File: config.mk
export PLATFORM = ihp-sg13g2
export DESIGN_NAME = game_board_input
export DESIGN_NICKNAME = d
export VERILOG_FILES = /design/src/rtl/game_board_input.sv
export SDC_FILE = /design/constraint.sdc
export NUM_CORES = 1
export LEC_CHECK = 0
export ABC_CLOCK_PERIOD_IN_PS = 2600
export BUFFER_PORTS_ARGS = -buffer_cell sg13g2_buf_2
export CORE_MARGIN = 20
export CORE_UTILIZATION = 44
export CTS_CLUSTER_DIAMETER = 120
export DETAILED_ROUTE_END_ITERATION = 8
export PLACE_DENSITY = 0.75
export SETUP_SLACK_MARGIN = 0.3
export SKIP_CTS_REPAIR_TIMING = 1
export SLEW_MARGIN = 20
export SYNTH_ARGS = -nofsm -noshare
export SYNTH_HDL_FRONTEND = slang
export SYNTH_SLANG_ARGS = --single-unit
File: constraint.sdc
create_clock -name clk -period 2.6 [get_ports clk]
set_clock_uncertainty 0.05 [all_clocks]
set_input_delay 0 -clock clk [delete_from_list [all_inputs] [get_ports clk]]
set_output_delay 0 -clock clk [all_outputs]
set_load 0.02 [all_outputs]
File: src/rtl/game_board_input.sv
// Converts the pointer position, clicks and key strokes into sudoku cell
// selections and one-cycle board write commands for a centred N^2 x N^2 grid.
module game_board_input #(
  parameter int SCREEN_WIDTH  = 1024,
  parameter int SCREEN_HEIGHT = 768,
  parameter int CELL_PX       = 16
) (
  input  logic        clk,
  input  logic        rst,
  input  logic        is_game_on,
  input  logic [2:0]  board_size,
  input  logic [11:0] mouse_x,
  input  logic [11:0] mouse_y,
  input  logic        mouse_left,
  input  logic        key_valid,
  input  logic [4:0]  key_value,
  output logic        sel_valid,
  output logic [3:0]  sel_row,
  output logic [3:0]  sel_col,
  output logic        wr_en,
  output logic [3:0]  wr_row,
  output logic [3:0]  wr_col,
  output logic [4:0]  wr_value
);

  localparam int          SHIFT = $clog2(CELL_PX);
  localparam logic [15:0] SW    = 16'(SCREEN_WIDTH);
  localparam logic [15:0] SH    = 16'(SCREEN_HEIGHT);

  typedef enum logic [1:0] {
    IDLE     = 2'd0,
    SELECTED = 2'd1,
    WRITE    = 2'd2
  } state_t;

  state_t      state_q, state_d;
  logic [11:0] mx_q, mx_d, my_q, my_d;
  logic        left_q, left_d, left_prev_q, left_prev_d;
  logic        click_q, click_d, inside_q, inside_d;
  logic [3:0]  row_q, row_d, col_q, col_d;
  logic        pend_q, pend_d, pend_inside_q, pend_inside_d;
  logic [3:0]  pend_row_q, pend_row_d, pend_col_q, pend_col_d;
  logic [3:0]  sel_row_q, sel_row_d, sel_col_q, sel_col_d;
  logic [3:0]  wr_row_q, wr_row_d, wr_col_q, wr_col_d;
  logic [4:0]  wr_value_q, wr_value_d;

  logic [15:0] n_s, nn_s, span_s, x0_s, y0_s, mx_s, my_s, dx_s, dy_s;
  logic        inside_s, size_ok_s, enable_s, key_legal_s;

  assign n_s       = {13'd0, board_size};
  assign nn_s      = n_s * n_s;
  assign span_s    = nn_s << SHIFT;
  assign x0_s      = (SW - span_s) >> 1;
  assign y0_s      = (SH - span_s) >> 1;
  assign mx_s      = {4'd0, mx_q};
  assign my_s      = {4'd0, my_q};
  assign dx_s      = mx_s - x0_s;
  assign dy_s      = my_s - y0_s;
  assign inside_s  = (mx_s >= x0_s) && (mx_s < (x0_s + span_s)) &&
                     (my_s >= y0_s) && (my_s < (y0_s + span_s));
  assign size_ok_s = (board_size >= 3'd2) && (board_size <= 3'd4);
  assign enable_s  = is_game_on && size_ok_s;
  // Digit 0 clears a cell, so the legal range is 0..N*N inclusive.
  assign key_legal_s = key_valid && ({11'd0, key_value} <= nn_s);

  // Input sampling stage and the hit-test stage behind it.
  always_comb begin
    mx_d        = mouse_x;
    my_d        = mouse_y;
    left_d      = mouse_left;
    left_prev_d = left_q;
    click_d     = left_q && !left_prev_q;
    inside_d    = inside_s;
    row_d       = 4'(dy_s >> SHIFT);
    col_d       = 4'(dx_s >> SHIFT);
  end

  // Selection/write FSM next-state logic.
  always_comb begin
    state_d       = state_q;
    sel_row_d     = sel_row_q;
    sel_col_d     = sel_col_q;
    wr_row_d      = wr_row_q;
    wr_col_d      = wr_col_q;
    wr_value_d    = wr_value_q;
    pend_d        = pend_q;
    pend_inside_d = pend_inside_q;
    pend_row_d    = pend_row_q;
    pend_col_d    = pend_col_q;
    if (!enable_s) begin
      state_d = IDLE;
      pend_d  = 1'b0;
    end else begin
      case (state_q)
        IDLE: begin
          pend_d = 1'b0;
          if (click_q && inside_q) begin
            state_d   = SELECTED;
            sel_row_d = row_q;
            sel_col_d = col_q;
          end else begin
            state_d = IDLE;
          end
        end
        SELECTED: begin
          // A click queued during WRITE takes precedence; any key is dropped.
          if (pend_q) begin
            pend_d = 1'b0;
            if (pend_inside_q) begin
              sel_row_d = pend_row_q;
              sel_col_d = pend_col_q;
            end else begin
              state_d = IDLE;
            end
          end else if (click_q) begin
            if (inside_q) begin
              sel_row_d = row_q;
              sel_col_d = col_q;
            end else begin
              state_d = IDLE;
            end
          end else if (key_legal_s) begin
            state_d    = WRITE;
            wr_row_d   = sel_row_q;
            wr_col_d   = sel_col_q;
            wr_value_d = key_value;
          end else begin
            state_d = SELECTED;
          end
        end
        WRITE: begin
          state_d = SELECTED;
          if (click_q) begin
            pend_d        = 1'b1;
            pend_inside_d = inside_q;
            pend_row_d    = row_q;
            pend_col_d    = col_q;
          end else begin
            pend_d = pend_q;
          end
        end
        default: begin
          state_d = IDLE;
          pend_d  = 1'b0;
        end
      endcase
    end
  end

  // Input pipeline registers.
  always_ff @(posedge clk or negedge rst) begin
    if (!rst) begin
      mx_q        <= 12'd0;
      my_q        <= 12'd0;
      left_q      <= 1'b0;
      left_prev_q <= 1'b0;
      click_q     <= 1'b0;
      inside_q    <= 1'b0;
      row_q       <= 4'd0;
      col_q       <= 4'd0;
    end else begin
      mx_q        <= mx_d;
      my_q        <= my_d;
      left_q      <= left_d;
      left_prev_q <= left_prev_d;
      click_q     <= click_d;
      inside_q    <= inside_d;
      row_q       <= row_d;
      col_q       <= col_d;
    end
  end

  // FSM state, selection, pending click and write command registers.
  always_ff @(posedge clk or negedge rst) begin
    if (!rst) begin
      state_q       <= IDLE;
      sel_row_q     <= 4'd0;
      sel_col_q     <= 4'd0;
      wr_row_q      <= 4'd0;
      wr_col_q      <= 4'd0;
      wr_value_q    <= 5'd0;
      pend_q        <= 1'b0;
      pend_inside_q <= 1'b0;
      pend_row_q    <= 4'd0;
      pend_col_q    <= 4'd0;
    end else begin
      state_q       <= state_d;
      sel_row_q     <= sel_row_d;
      sel_col_q     <= sel_col_d;
      wr_row_q      <= wr_row_d;
      wr_col_q      <= wr_col_d;
      wr_value_q    <= wr_value_d;
      pend_q        <= pend_d;
      pend_inside_q <= pend_inside_d;
      pend_row_q    <= pend_row_d;
      pend_col_q    <= pend_col_d;
    end
  end

  assign sel_valid = (state_q != IDLE);
  assign sel_row   = sel_row_q;
  assign sel_col   = sel_col_q;
  assign wr_en     = (state_q == WRITE);
  assign wr_row    = wr_row_q;
  assign wr_col    = wr_col_q;
  assign wr_value  = wr_value_q;

endmodule

Yosys cells after proc, flatten, opt, wreduce, memory -nomap -nowiden
Index checks and enable logic that the tools add are counted.

word-level totals
  flip-flop bits (word level) = 69
  logic and storage cells = 82
  ROM bits = 0
  memories = 0
  output and inout bits = 23
  latch bits = 0
  memory bits (writable) = 0
  input port bits = 37

operators by class
  reduce and logical (&&, ||, !) cells = 16
  multiplexer cells = 23
  bitwise operators = 2
  divide/modulo/power cells = 0
  shift-type cells = 0
  add/subtract/negate cells = 6
  magnitude comparators = 7
  multipliers = 1
  eq/ne operators = 9

operators with widths
  kind                    count
  $mux 4                  10
  $add 15x10->16          2
  $lt 12x16->1            2
  $ge 12x15->1            2
  $pmux 4 s2              2
  $sub 8x8->8             2
  $mux 2                  6
  $ne 3x3->1 const B      4
  $sub 11x10->12 const A  1
  $sub 10x10->11 const A  1
  $logic_and 1x1->1       8
  $le 5x6->1              1
  $mul 3x3->6             1
  $pmux 2 s3              1
  $reduce_and 6->1        1
  $ne 5x5->1 const B      1
  $reduce_and 5->1        1
  $mux 1                  4
  $ne 4x4->1 const B      1
  $reduce_bool 2->1       2
  $ge 3x2->1 const B      1
  $le 3x3->1 const B      1
  $reduce_and 3->1        1
  $eq 2x1->1 const B      1
  other kinds (6)         7

Longest topological paths before layout
Gate-level depths: netlist of run 1.

  depth in word-level cells = 8
  mapped depth = 8
  mapped depth without buffers = 6

Least setup slack after synthesis of run 1
OpenSTA, ideal clock, no wires.

  kind = input to register
  from = input port board_size[2]
  to = register wr_col_q[0], in the netlist wr_col[0]
  buffers on the path = 2
  setup time = 0.122 ns
  setup slack = 1.505 ns
  data arrival time = 0.922 ns
  stages = 8
  required time = 2.428 ns
  cells stage by stage = xor2_1 and2_2 a221oi_1 o21ai_1 and4_1 buf_8 buf_16 mux2_1

on the way
  longest elaborated chain between the ends = 4
  elaborated cells between the ends (all ways) = 8
  those cells by class = 1 x mul; 3 x order compare; 4 x reduce/logical

RTL lines
  what                                                    RTL line  text
  start, declared                                         11        input logic [2:0] board_size,
  $mul 3x3->6, or another cell as far along               51        assign nn_s = n_s * n_s;
  $le 5x6->1 / $logic_and 1x1->1 (equally long branches)  64, 61
  $logic_and 1x1->1, on equally long branches             64, 62
  $reduce_and 5->1 (no line) (*)                          n/a
  end signal, assigned                                    191       wr_col_q <= wr_col_d;
  end, declared                                           44        logic [3:0] wr_row_q, wr_row_d, wr_col_q, wr_col_d;

Every way passes the cells marked *; elsewhere a longest branch is shown, timed or not.
A chain may end at the register's enable or synchronous reset.

Worst setup path after layout of run 1
  from = input port key_value[0]
  to = register wr_row_q[0], in the netlist wr_row[0]

on the way
  longest elaborated chain between the ends = 3

RTL lines
  what                        RTL line  text
  start, declared             16        input logic [4:0] key_value,
  $le 5x6->1                  64        assign key_legal_s = key_valid && ({11'd0, key_value} <= nn_s);
  $logic_and 1x1->1           64
  $reduce_and 5->1 (no line)  n/a
  end signal, assigned        190       wr_row_q <= wr_row_d;
  end, declared               44

No other way between the ends.

==> impl_metrics.py, run 1 <==
metrics = {
    "outcome": {
        "outcome": "complete, but fails checks",
        "violations": "fanout limit",
    },
    "drt": {
        "wl_metal4_um": 144,
        "metal2_length_mm": 5.10,
        "drt-initial-drc-count": 129,
        "routed_wl_mm": 8.99,
        "wl_metal3_mm": 3.75,
        "wire_per_inst_um": 23.9,
        "drc_errors": 0,
        "highest_layer": "Metal4",
        "vias": 2221,
        "dr.pass1.iters": 4,
        "avgViaCountPerCell": 5.91,
        "drtAntennaViolNets": 0,
    },
    "placement": {
        "portBuffers": 53,
        "place_congestion": 0.504,
        "dp_hpwl_mm": 6.78,
        "placed_area_mm2": 0.00591,
    },
    "setup_path": {
        "critical-path-top-delay-family": "buffers and inverters",
        "critPathLaunchType": "input pin",
        "path_cells": "dlygate4sd3_1 > buf_2 > o21ai_1 > a221oi_1 > o21ai_1 > and4_1 > buf_1 > mux2_1",
        "cpPeakStageDelay_ns": 0.38,
        "required_ns": 2.76,
        "critPathKind": "in -> reg",
        "cpMaxStageDelayCell": "dlygate4sd3_1",
        "end_kind": "flop",
        "worstPathArrival_ns": 1.67,
        "cp_num_buf_inv": 3,
        "cpMostUsedCell": "o21ai_1",
        "critPathMaxFanout": 8,
    },
    "synth": {
        "synth_nets": 306,
        "ys_seq_elements": 63,
        "syn_area_mm2": 0.00547,
        "netlist.area_leader.share": 0.564,
        "ys_types": 31,
        "ys_seq_area_frac": 0.564,
        "synth_ff_type": "dfrbpq_1",
        "synth.most_common_cell": "dfrbpq_1",
        "synth_top_cell_by_area": "dfrbpq_1",
        "synth_cells": 269,
        "syn_area_per_cell_um2": 20.3,
        "netlist_top_cells_area": "dfrbpq_1 (56%), mux2_1 (13%), o21ai_1 (3.5%), xnor2_1 (3.2%), a21oi_1 (2.7%)",
        "yosys-top-cells-count": "dfrbpq_1 (63), mux2_1 (38), o21ai_1 (21), a21oi_1 (16), nand2_1 (13)",
        "synth_warnings": 1,
    },
    "cts": {
        "cts_max_level": 4,
        "cts_tree": "done",
        "cts_sinks": 63,
        "clkTransAtPathRegs_ns": 0.03,
        "ctsLongestPathBuffers": 2,
        "clock_tree.root_cell": "buf_4",
        "clkLatencyLatePin_ns": 0.33,
        "cts_buffers": 17,
    },
    "timing": {
        "slew_violations": 0,
        "rsz0062_at_grt": "no",
        "min_period_ns": 1.51,
        "drv_fanout": 1,
        "period_share": 0.581,
        "tightest_slew_ns": 0.428,
        "tns_ns": 0,
        "fmax_mhz": 662,
        "setup_viol": 0,
        "hold_viol_final": 0,
        "slew_headroom": 0.829,
    },
    "min_path": {
        "min_path_type": "in -> reg",
    },
    "grt": {
        "grt_overflow": 0,
        "grt_pass1_vias": 2131,
        "grt_pass1_wl_mm": 13.4,
        "grt_max_degree": 17,
        "antenna_found_initial": 0,
        "grtUsageTotal": 0.0520,
    },
    "floorplan": {
        "core_area_mm2": 0.0117,
        "taps": 0,
        "start_util": 0.466,
        "num_io_pins": 60,
        "core.rowCount": 28,
        "die_w_um": 152,
        "fp.dieH_um": 152,
        "die_area_mm2": 0.0230,
    },
    "cells_and_area": {
        "final_area_mm2": 0.00679,
        "seq_area_mm2": 0.00309,
        "nNetsFinal": 414,
        "multiInputGateArea_mm2": 0.00214,
        "fillCellCount": 590,
        "layout-drive-gt1-share": 0.191,
        "syn_to_final_growth_pct": 24.0,
        "n_antenna_cell": 0,
    },
    "job": {
        "drv_cap": 0,
    },
    "power": {
        "p_leak_nw": 362,
        "vdd_drop_max_mv": 4.26,
        "finalPower_mw": 2.22,
        "power_density_mw_per_mm2": 327,
    },
}
==> worst paths after layout <==
| check | startpoint | depth (start not counted) | end | slack, ns |
|---|---|---|---|---|
| worst min-delay path | board_size[1] | 4 | col_q[1] | 0.01 |
| worst min register to register | left_prev_d | 0 | left_prev_q | 0.16 |
| worst max-delay path | key_value[0] | 8 | wr_row[0] | 1.09 |
| max in group asynchronous | rst | 5 | sel_col[1] | 1.49 |
| worst max register to register | pend_q | 6 | wr_row[0] | 1.17 |
| min in group asynchronous | rst | 2 | my_q[8] | 0.23 |
==> cell usage in the layout, fill, tap and decap left out, types with 6 or more instances in the layout <==
cell            n
or2_1           7
a22oi_1         6
o21ai_1        21
mux2_1         38
a21oi_1        16
nor3_1          8
xnor2_1        12
nand2_1        13
inv_1          13
dfrbpq_1       63
buf_2          53
nor2_1         10
buf_8          16
nor2b_1         9
dlygate4sd3_1  29
buf_1          19
==> cell families (layout without fill, tap and decap cells) <==
family / after synthesis / in the layout / synth area share
and+or+nand+nor: 78 / 78 / 0.133
DFF: 63 / 63 / 0.564
AOI/OAI and AO/OA: 51 / 51 / 0.0932
muxes: 38 / 38 / 0.126
buffers and inverters: 24 / 131 / 0.0438
xor gates and xnor gates: 15 / 15 / 0.0398
==> flip-flops by register name (all words and copies together) (netlist names), 4 cells and up <==
register and count:
sel_row 4, wr_col 4, wr_row 4, my_q 9, row_q 4, pend_row_q 4, sel_col 4, col_q 4
pend_col_q 4, mx_q 9, wr_value 5
==> worst min-delay path: cells and delay by family <==
family	cells	cell delay [ns]
xor+xnor	1	0.06
compound gates	1	0.06
simple gates	1	0.12
buf+inv	1	0.10
==> per-stage QoR <==
stage	hold slack [ns]	util	worst slack (ns)	std cells
after floorplan	-0.0178	-	1.51	269
after global placement	0.0407	0.504	0.840	329
after detailed placement	0.0410	0.504	0.820	329
after CTS	-0.307	0.538	1.15	347
after global routing	0.0266	0.578	0.945	376
final	0.00964	0.578	1.09	376
==> report_power, final <==
part / internal [mW] / switching, mW
clock network: 0.463 / 0.247
registers: 1.34 / 0.0174
logic: 0.0798 / 0.0694
total: 1.89 / 0.334
==> cell type report <==
class,instances,area share
Sequential cell,63,0.455
Timing Repair Buffer,101,0.161
Clock buffer,17,0.0578
Clock inverter,1,0.000802
Multi-Input combinational cell,182,0.316
Inverter,12,0.00963
==> routing by layer <==
metal / track usage / up-vias
Metal1: - / 1208
Metal2: 0.133 / 975
Metal3: 0.0816 / 38
Metal4: 0 / 0
Metal5: 0 / -
Power figures use the tool's default switching activity.
==> run 2: changes to the inputs <==
Settings changed: ABC_CLOCK_PERIOD_IN_PS 2600 to 1550.
Clock period 2.6 ns to 1.55 ns, I/O delays scaled along.
==> impl_metrics.py, run 2 (synthesis gave the netlist of run 1 again) <==
metrics = {
    "outcome": {
        "outcome": "complete, but fails checks",
        "violations": "fanout limit",
    },
    "power": {
        "pwr-share-clk": 0.321,
        "power_density_mw_per_mm2": 545,
        "pwr-share-comb": 0.068,
        "vdd_drop_max_mv": 9.72,
        "finalPower_mw": 3.73,
        "power.share.switching": 0.152,
        "p_leak_nw": 355,
        "p_sw_mw": 0.566,
        "power.internal_mw": 3.17,
        "seqPwrFrac": 0.611,
    },
    "timing": {
        "drv_fanout": 1,
        "min_period_ns": 1.16,
        "tns_ns": 0,
        "hold-worst-slack_ns": 0.00105,
        "fmax_mhz": 859,
        "rsz0062_at_grt": "no",
        "slew_headroom": 0.912,
        "setup_viol": 0,
        "tightest_slew_ns": 0.220,
        "final_critical_path_setup_slack_ns": 0.386,
        "hold_viol_final": 0,
        "period_share": 0.751,
        "slew_violations": 0,
    },
    "setup_path": {
        "reg2regPathDepth": 6,
        "critPathMaxFanout": 8,
        "critPathKind": "reg -> reg",
        "r2r_start": "pend_q",
        "r2r_slack_ns": 0.39,
        "worstPathArrival_ns": 1.33,
        "required_ns": 1.71,
        "critPathLaunchType": "flop",
        "cp-endpoint": "wr_row[2]",
        "worst_r2r_endpoint": "wr_row[2]",
        "end_kind": "flop",
        "startpoint": "pend_q",
    },
    "drt": {
        "metal2_length_mm": 4.96,
        "wl_metal3_mm": 3.70,
        "avgViaCountPerCell": 5.81,
        "wire_per_inst_um": 22.8,
        "drt-initial-drc-count": 90,
        "vias": 2231,
        "drtAntennaViolNets": 0,
        "dr.pass1.iters": 4,
        "drc_errors": 0,
        "wl_metal4_um": 95,
        "routed_wl_mm": 8.76,
    },
    "cts": {
        "cts_tree": "done",
        "cts_max_level": 4,
        "cts_buffers": 17,
        "ctsLongestPathBuffers": 2,
        "cts_sinks": 63,
        "clkLatencyLatePin_ns": 0.33,
        "clock_tree.root_cell": "buf_4",
        "clkTransAtPathRegs_ns": 0.03,
    },
    "floorplan": {
        "num_io_pins": 60,
        "die_area_mm2": 0.0230,
        "fp.dieH_um": 152,
        "start_util": 0.466,
        "taps": 0,
        "core.rowCount": 28,
        "core_area_mm2": 0.0117,
        "die_w_um": 152,
    },
    "grt": {
        "grt_overflow": 0,
        "grt_pass1_vias": 2155,
        "grt_max_degree": 17,
        "grt_pass1_wl_mm": 13.4,
        "grtUsageTotal": 0.0518,
        "antenna_found_initial": 0,
    },
    "cells_and_area": {
        "multiInputGateArea_mm2": 0.00214,
        "fin_cells": 384,
        "nNetsFinal": 422,
        "n_antenna_cell": 0,
        "fillCellCount": 614,
        "seq_area_mm2": 0.00309,
        "final_common_cell": "dfrbpq_1",
        "final_area_mm2": 0.00684,
        "final_util": 0.583,
        "layout-drive-gt1-share": 0.201,
        "final_cell_mix": "dfrbpq_1 (62), buf_2 (57), mux2_1 (38)",
        "syn_to_final_growth_pct": 25.1,
    },
    "job": {
        "drv_cap": 0,
    },
    "min_path": {
        "hold_start": "board_size[0]",
        "min_path_type": "in -> reg",
    },
    "placement": {
        "pre_cts_slack_ns": 0.0669,
        "portBuffers": 53,
        "place_inst": 337,
        "place_congestion": 0.500,
        "placed_area_mm2": 0.00598,
        "dp_hpwl_mm": 6.87,
    },
}
run 2: power by group through the flow:
| stage | clock [mW] | sequential, mW | combinational (mW) |
|---|---|---|---|
| floorplan | 0 | 2.30 | 0.128 |
| global placement | 0 | 2.30 | 0.206 |
| detailed placement | 0 | 2.30 | 0.210 |
| CTS | 1.23 | 2.28 | 0.211 |
| global route | 1.28 | 2.29 | 0.278 |
| finish | 1.20 | 2.28 | 0.254 |
run 2: worst min-delay path by stage:
stage,endpoint,slack [ns],depth (start not counted)
6_report,col_q[2],0.001,4
5_1_grt,col_q[2],0.03,4
4_1_cts,my_q[7],-0.31,1
3_5_place_dp,my_q[3],0.04,1
3_3_place_gp,my_q[9],0.04,1
2_1_floorplan,left_prev_d,-0.02,0
run 2: critical path: stages, from the launching register on:
cell      delay, ns
dfrbpq_1       0.20
nor2_1         0.10
nand3b_1       0.12
inv_1          0.06
and4_1         0.18
buf_2          0.15
mux2_1         0.18
run 2: metal layers:
metal,vias to the layer above,part of all wire,track usage
Metal3,27,0.42,0.0819
Metal1,1228,-,-
Metal4,0,0.011,0
Metal2,976,0.57,0.131
Metal5,-,0,0
run 2: area by class of cell:
cell class                 instances  share of cell area
clock inverter                     1            0.000795
multi-input combinational        182               0.313
timing repair buffer             109               0.168
sequential                        63               0.451
inverter                          12             0.00954
clock buffer                      17              0.0573
==> run 3: changes to the inputs <==
Settings changed: ABC_CLOCK_PERIOD_IN_PS 1550 to 1100.
Clock period 1.55 ns to 1.1 ns, I/O delays scaled along.
==> impl_metrics.py, run 3 (synthesis gave the netlist of run 1 again) <==
metrics = {
    "outcome": {
        "outcome": "complete, but fails checks",
        "violations": "fanout limit",
    },
    "power": {
        "finalPower_mw": 5.53,
        "p_leak_nw": 322,
        "power_density_mw_per_mm2": 728,
        "vdd_drop_max_mv": 6.04,
    },
    "cells_and_area": {
        "nNetsFinal": 474,
        "syn_to_final_growth_pct": 38.9,
        "n_antenna_cell": 0,
        "layout-drive-gt1-share": 0.267,
        "fillCellCount": 555,
        "final_common_cell": "buf_1",
        "final_cell_mix": "buf_1 (74), buf_2 (60), dfrbpq_1 (51)",
    },
    "setup_path": {
        "r2r_start": "pend_q",
        "critPathMaxFanout": 8,
        "cpPeakStageDelay_ns": 0.22,
        "cpMaxStageDelayCell": "and4_2",
        "startpoint": "pend_q",
        "worstPathArrival_ns": 1.25,
        "end_kind": "flop",
        "path_cells": "nor2_2 > nand3b_1 > inv_1 > and4_2 > buf_8 > mux2_1",
        "r2r_slack_ns": 0.02,
        "critPathLaunchType": "flop",
        "critPathKind": "reg -> reg",
        "cp-endpoint": "wr_col[3]",
        "worst_r2r_endpoint": "wr_col[3]",
        "reg2regPathDepth": 6,
        "required_ns": 1.26,
    },
    "timing": {
        "drv_fanout": 1,
        "rsz0062_at_grt": "yes",
        "tightest_slew_ns": 0.212,
        "slew_headroom": 0.916,
        "period_share": 0.984,
        "min_period_ns": 1.08,
        "slew_violations": 0,
        "hold_viol_final": 0,
        "fmax_mhz": 924,
        "final_critical_path_setup_slack_ns": 0.0181,
        "setup_viol": 0,
    },
    "floorplan": {
        "start_util": 0.466,
        "core_area_mm2": 0.0117,
        "fp.dieH_um": 152,
        "core.rowCount": 28,
        "taps": 0,
        "die_w_um": 152,
        "die_area_mm2": 0.0230,
        "num_io_pins": 60,
    },
    "grt": {
        "grtUsageTotal": 0.0576,
        "grt_max_degree": 17,
        "grt_pass1_wl_mm": 14.7,
        "grt_overflow": 0,
        "grt_pass1_vias": 2361,
        "antenna_found_initial": 0,
    },
    "cts": {
        "clkLatencyLatePin_ns": 0.33,
        "cts_tree": "done",
        "cts_max_level": 4,
        "cts_sinks": 63,
        "cts_buffers": 17,
        "clkTransAtPathRegs_ns": 0.03,
        "ctsLongestPathBuffers": 2,
        "clock_tree.root_cell": "buf_4",
    },
    "min_path": {
        "min_path_type": "in -> reg",
    },
    "placement": {
        "place_congestion": 0.549,
        "portBuffers": 53,
        "pre_cts_slack_ns": -0.195,
        "dp_hpwl_mm": 7.37,
    },
    "drt": {
        "wire_per_inst_um": 22.1,
        "vias": 2464,
        "dr.pass1.iters": 4,
        "drt-initial-drc-count": 103,
        "avgViaCountPerCell": 5.49,
        "routed_wl_mm": 9.94,
        "drtAntennaViolNets": 0,
        "drc_errors": 0,
    },
    "job": {
        "drv_cap": 0,
    },
}
-- run 3: layout make-up --
| cell class | instances | area [µm²] | area share |
|---|---|---|---|
| clock inverters | 1 | 5.44 | 0.000717 |
| flip-flops and latches | 63 | 3110 | 0.409 |
| inverters | 12 | 67.1 | 0.00884 |
| multi-input cells | 182 | 2220 | 0.293 |
| repair buffers | 161 | 1710 | 0.225 |
| clock buffers | 30 | 486 | 0.0640 |
-- run 3: worst min path at each step --
stage | startpoint | to | slack [ns] | cells past startpoint
floorplan | mouse_x[4] | mx_q[4] | -0.02 | 0
finish | board_size[1] | row_q[2] | 0.01 | 6
detailed placement | mouse_y[11] | my_q[11] | 0.04 | 1
global route | board_size[1] | row_q[2] | 0.02 | 6
CTS | mouse_left | left_prev_d | -0.32 | 1
global placement | mouse_x[9] | mx_q[9] | 0.04 | 1
-- run 3: per-layer routing --
| layer | vias up | wire (µm) | track usage |
|---|---|---|---|
| Metal1 | 1349 | - | - |
| Metal2 | 1054 | 5320 | 0.141 |
| Metal3 | 61 | 4280 | 0.0949 |
| Metal4 | 0 | 342 | 0 |
| Metal5 | - | 0 | 0 |
-- run 3: critical path, delay by kind of cell, from the launching register on --
family	cells	cell delay (ns)
AND/OR/NAND/NOR	3	0.41
flip-flops	1	0.18
multiplexers	1	0.15
buffers and inverters	2	0.17
-- run 3: per-stage QoR --
| step | hold slack, ns | area [µm²] | TNS, ns | util | instances |
|---|---|---|---|---|---|
| after floorplan | -0.0179 | 5520 | 0 | - | 269 |
| after global placement | 0.0409 | 6400 | -1.80 | 0.545 | 377 |
| after detailed placement | 0.0409 | 6400 | -2.58 | 0.545 | 377 |
| after CTS | -0.317 | 6890 | -0.969 | 0.587 | 408 |
| after global routing | 0.0241 | 7600 | -1.06 | 0.647 | 449 |
| final | 0.0105 | 7600 | 0 | 0.647 | 449 |
-- run 3: power breakdown --
part | total, mW | internal, mW | switching [mW]
logic | 0.417 | 0.234 | 0.183
clock network | 1.89 | 1.23 | 0.664
registers | 3.22 | 3.18 | 0.0421
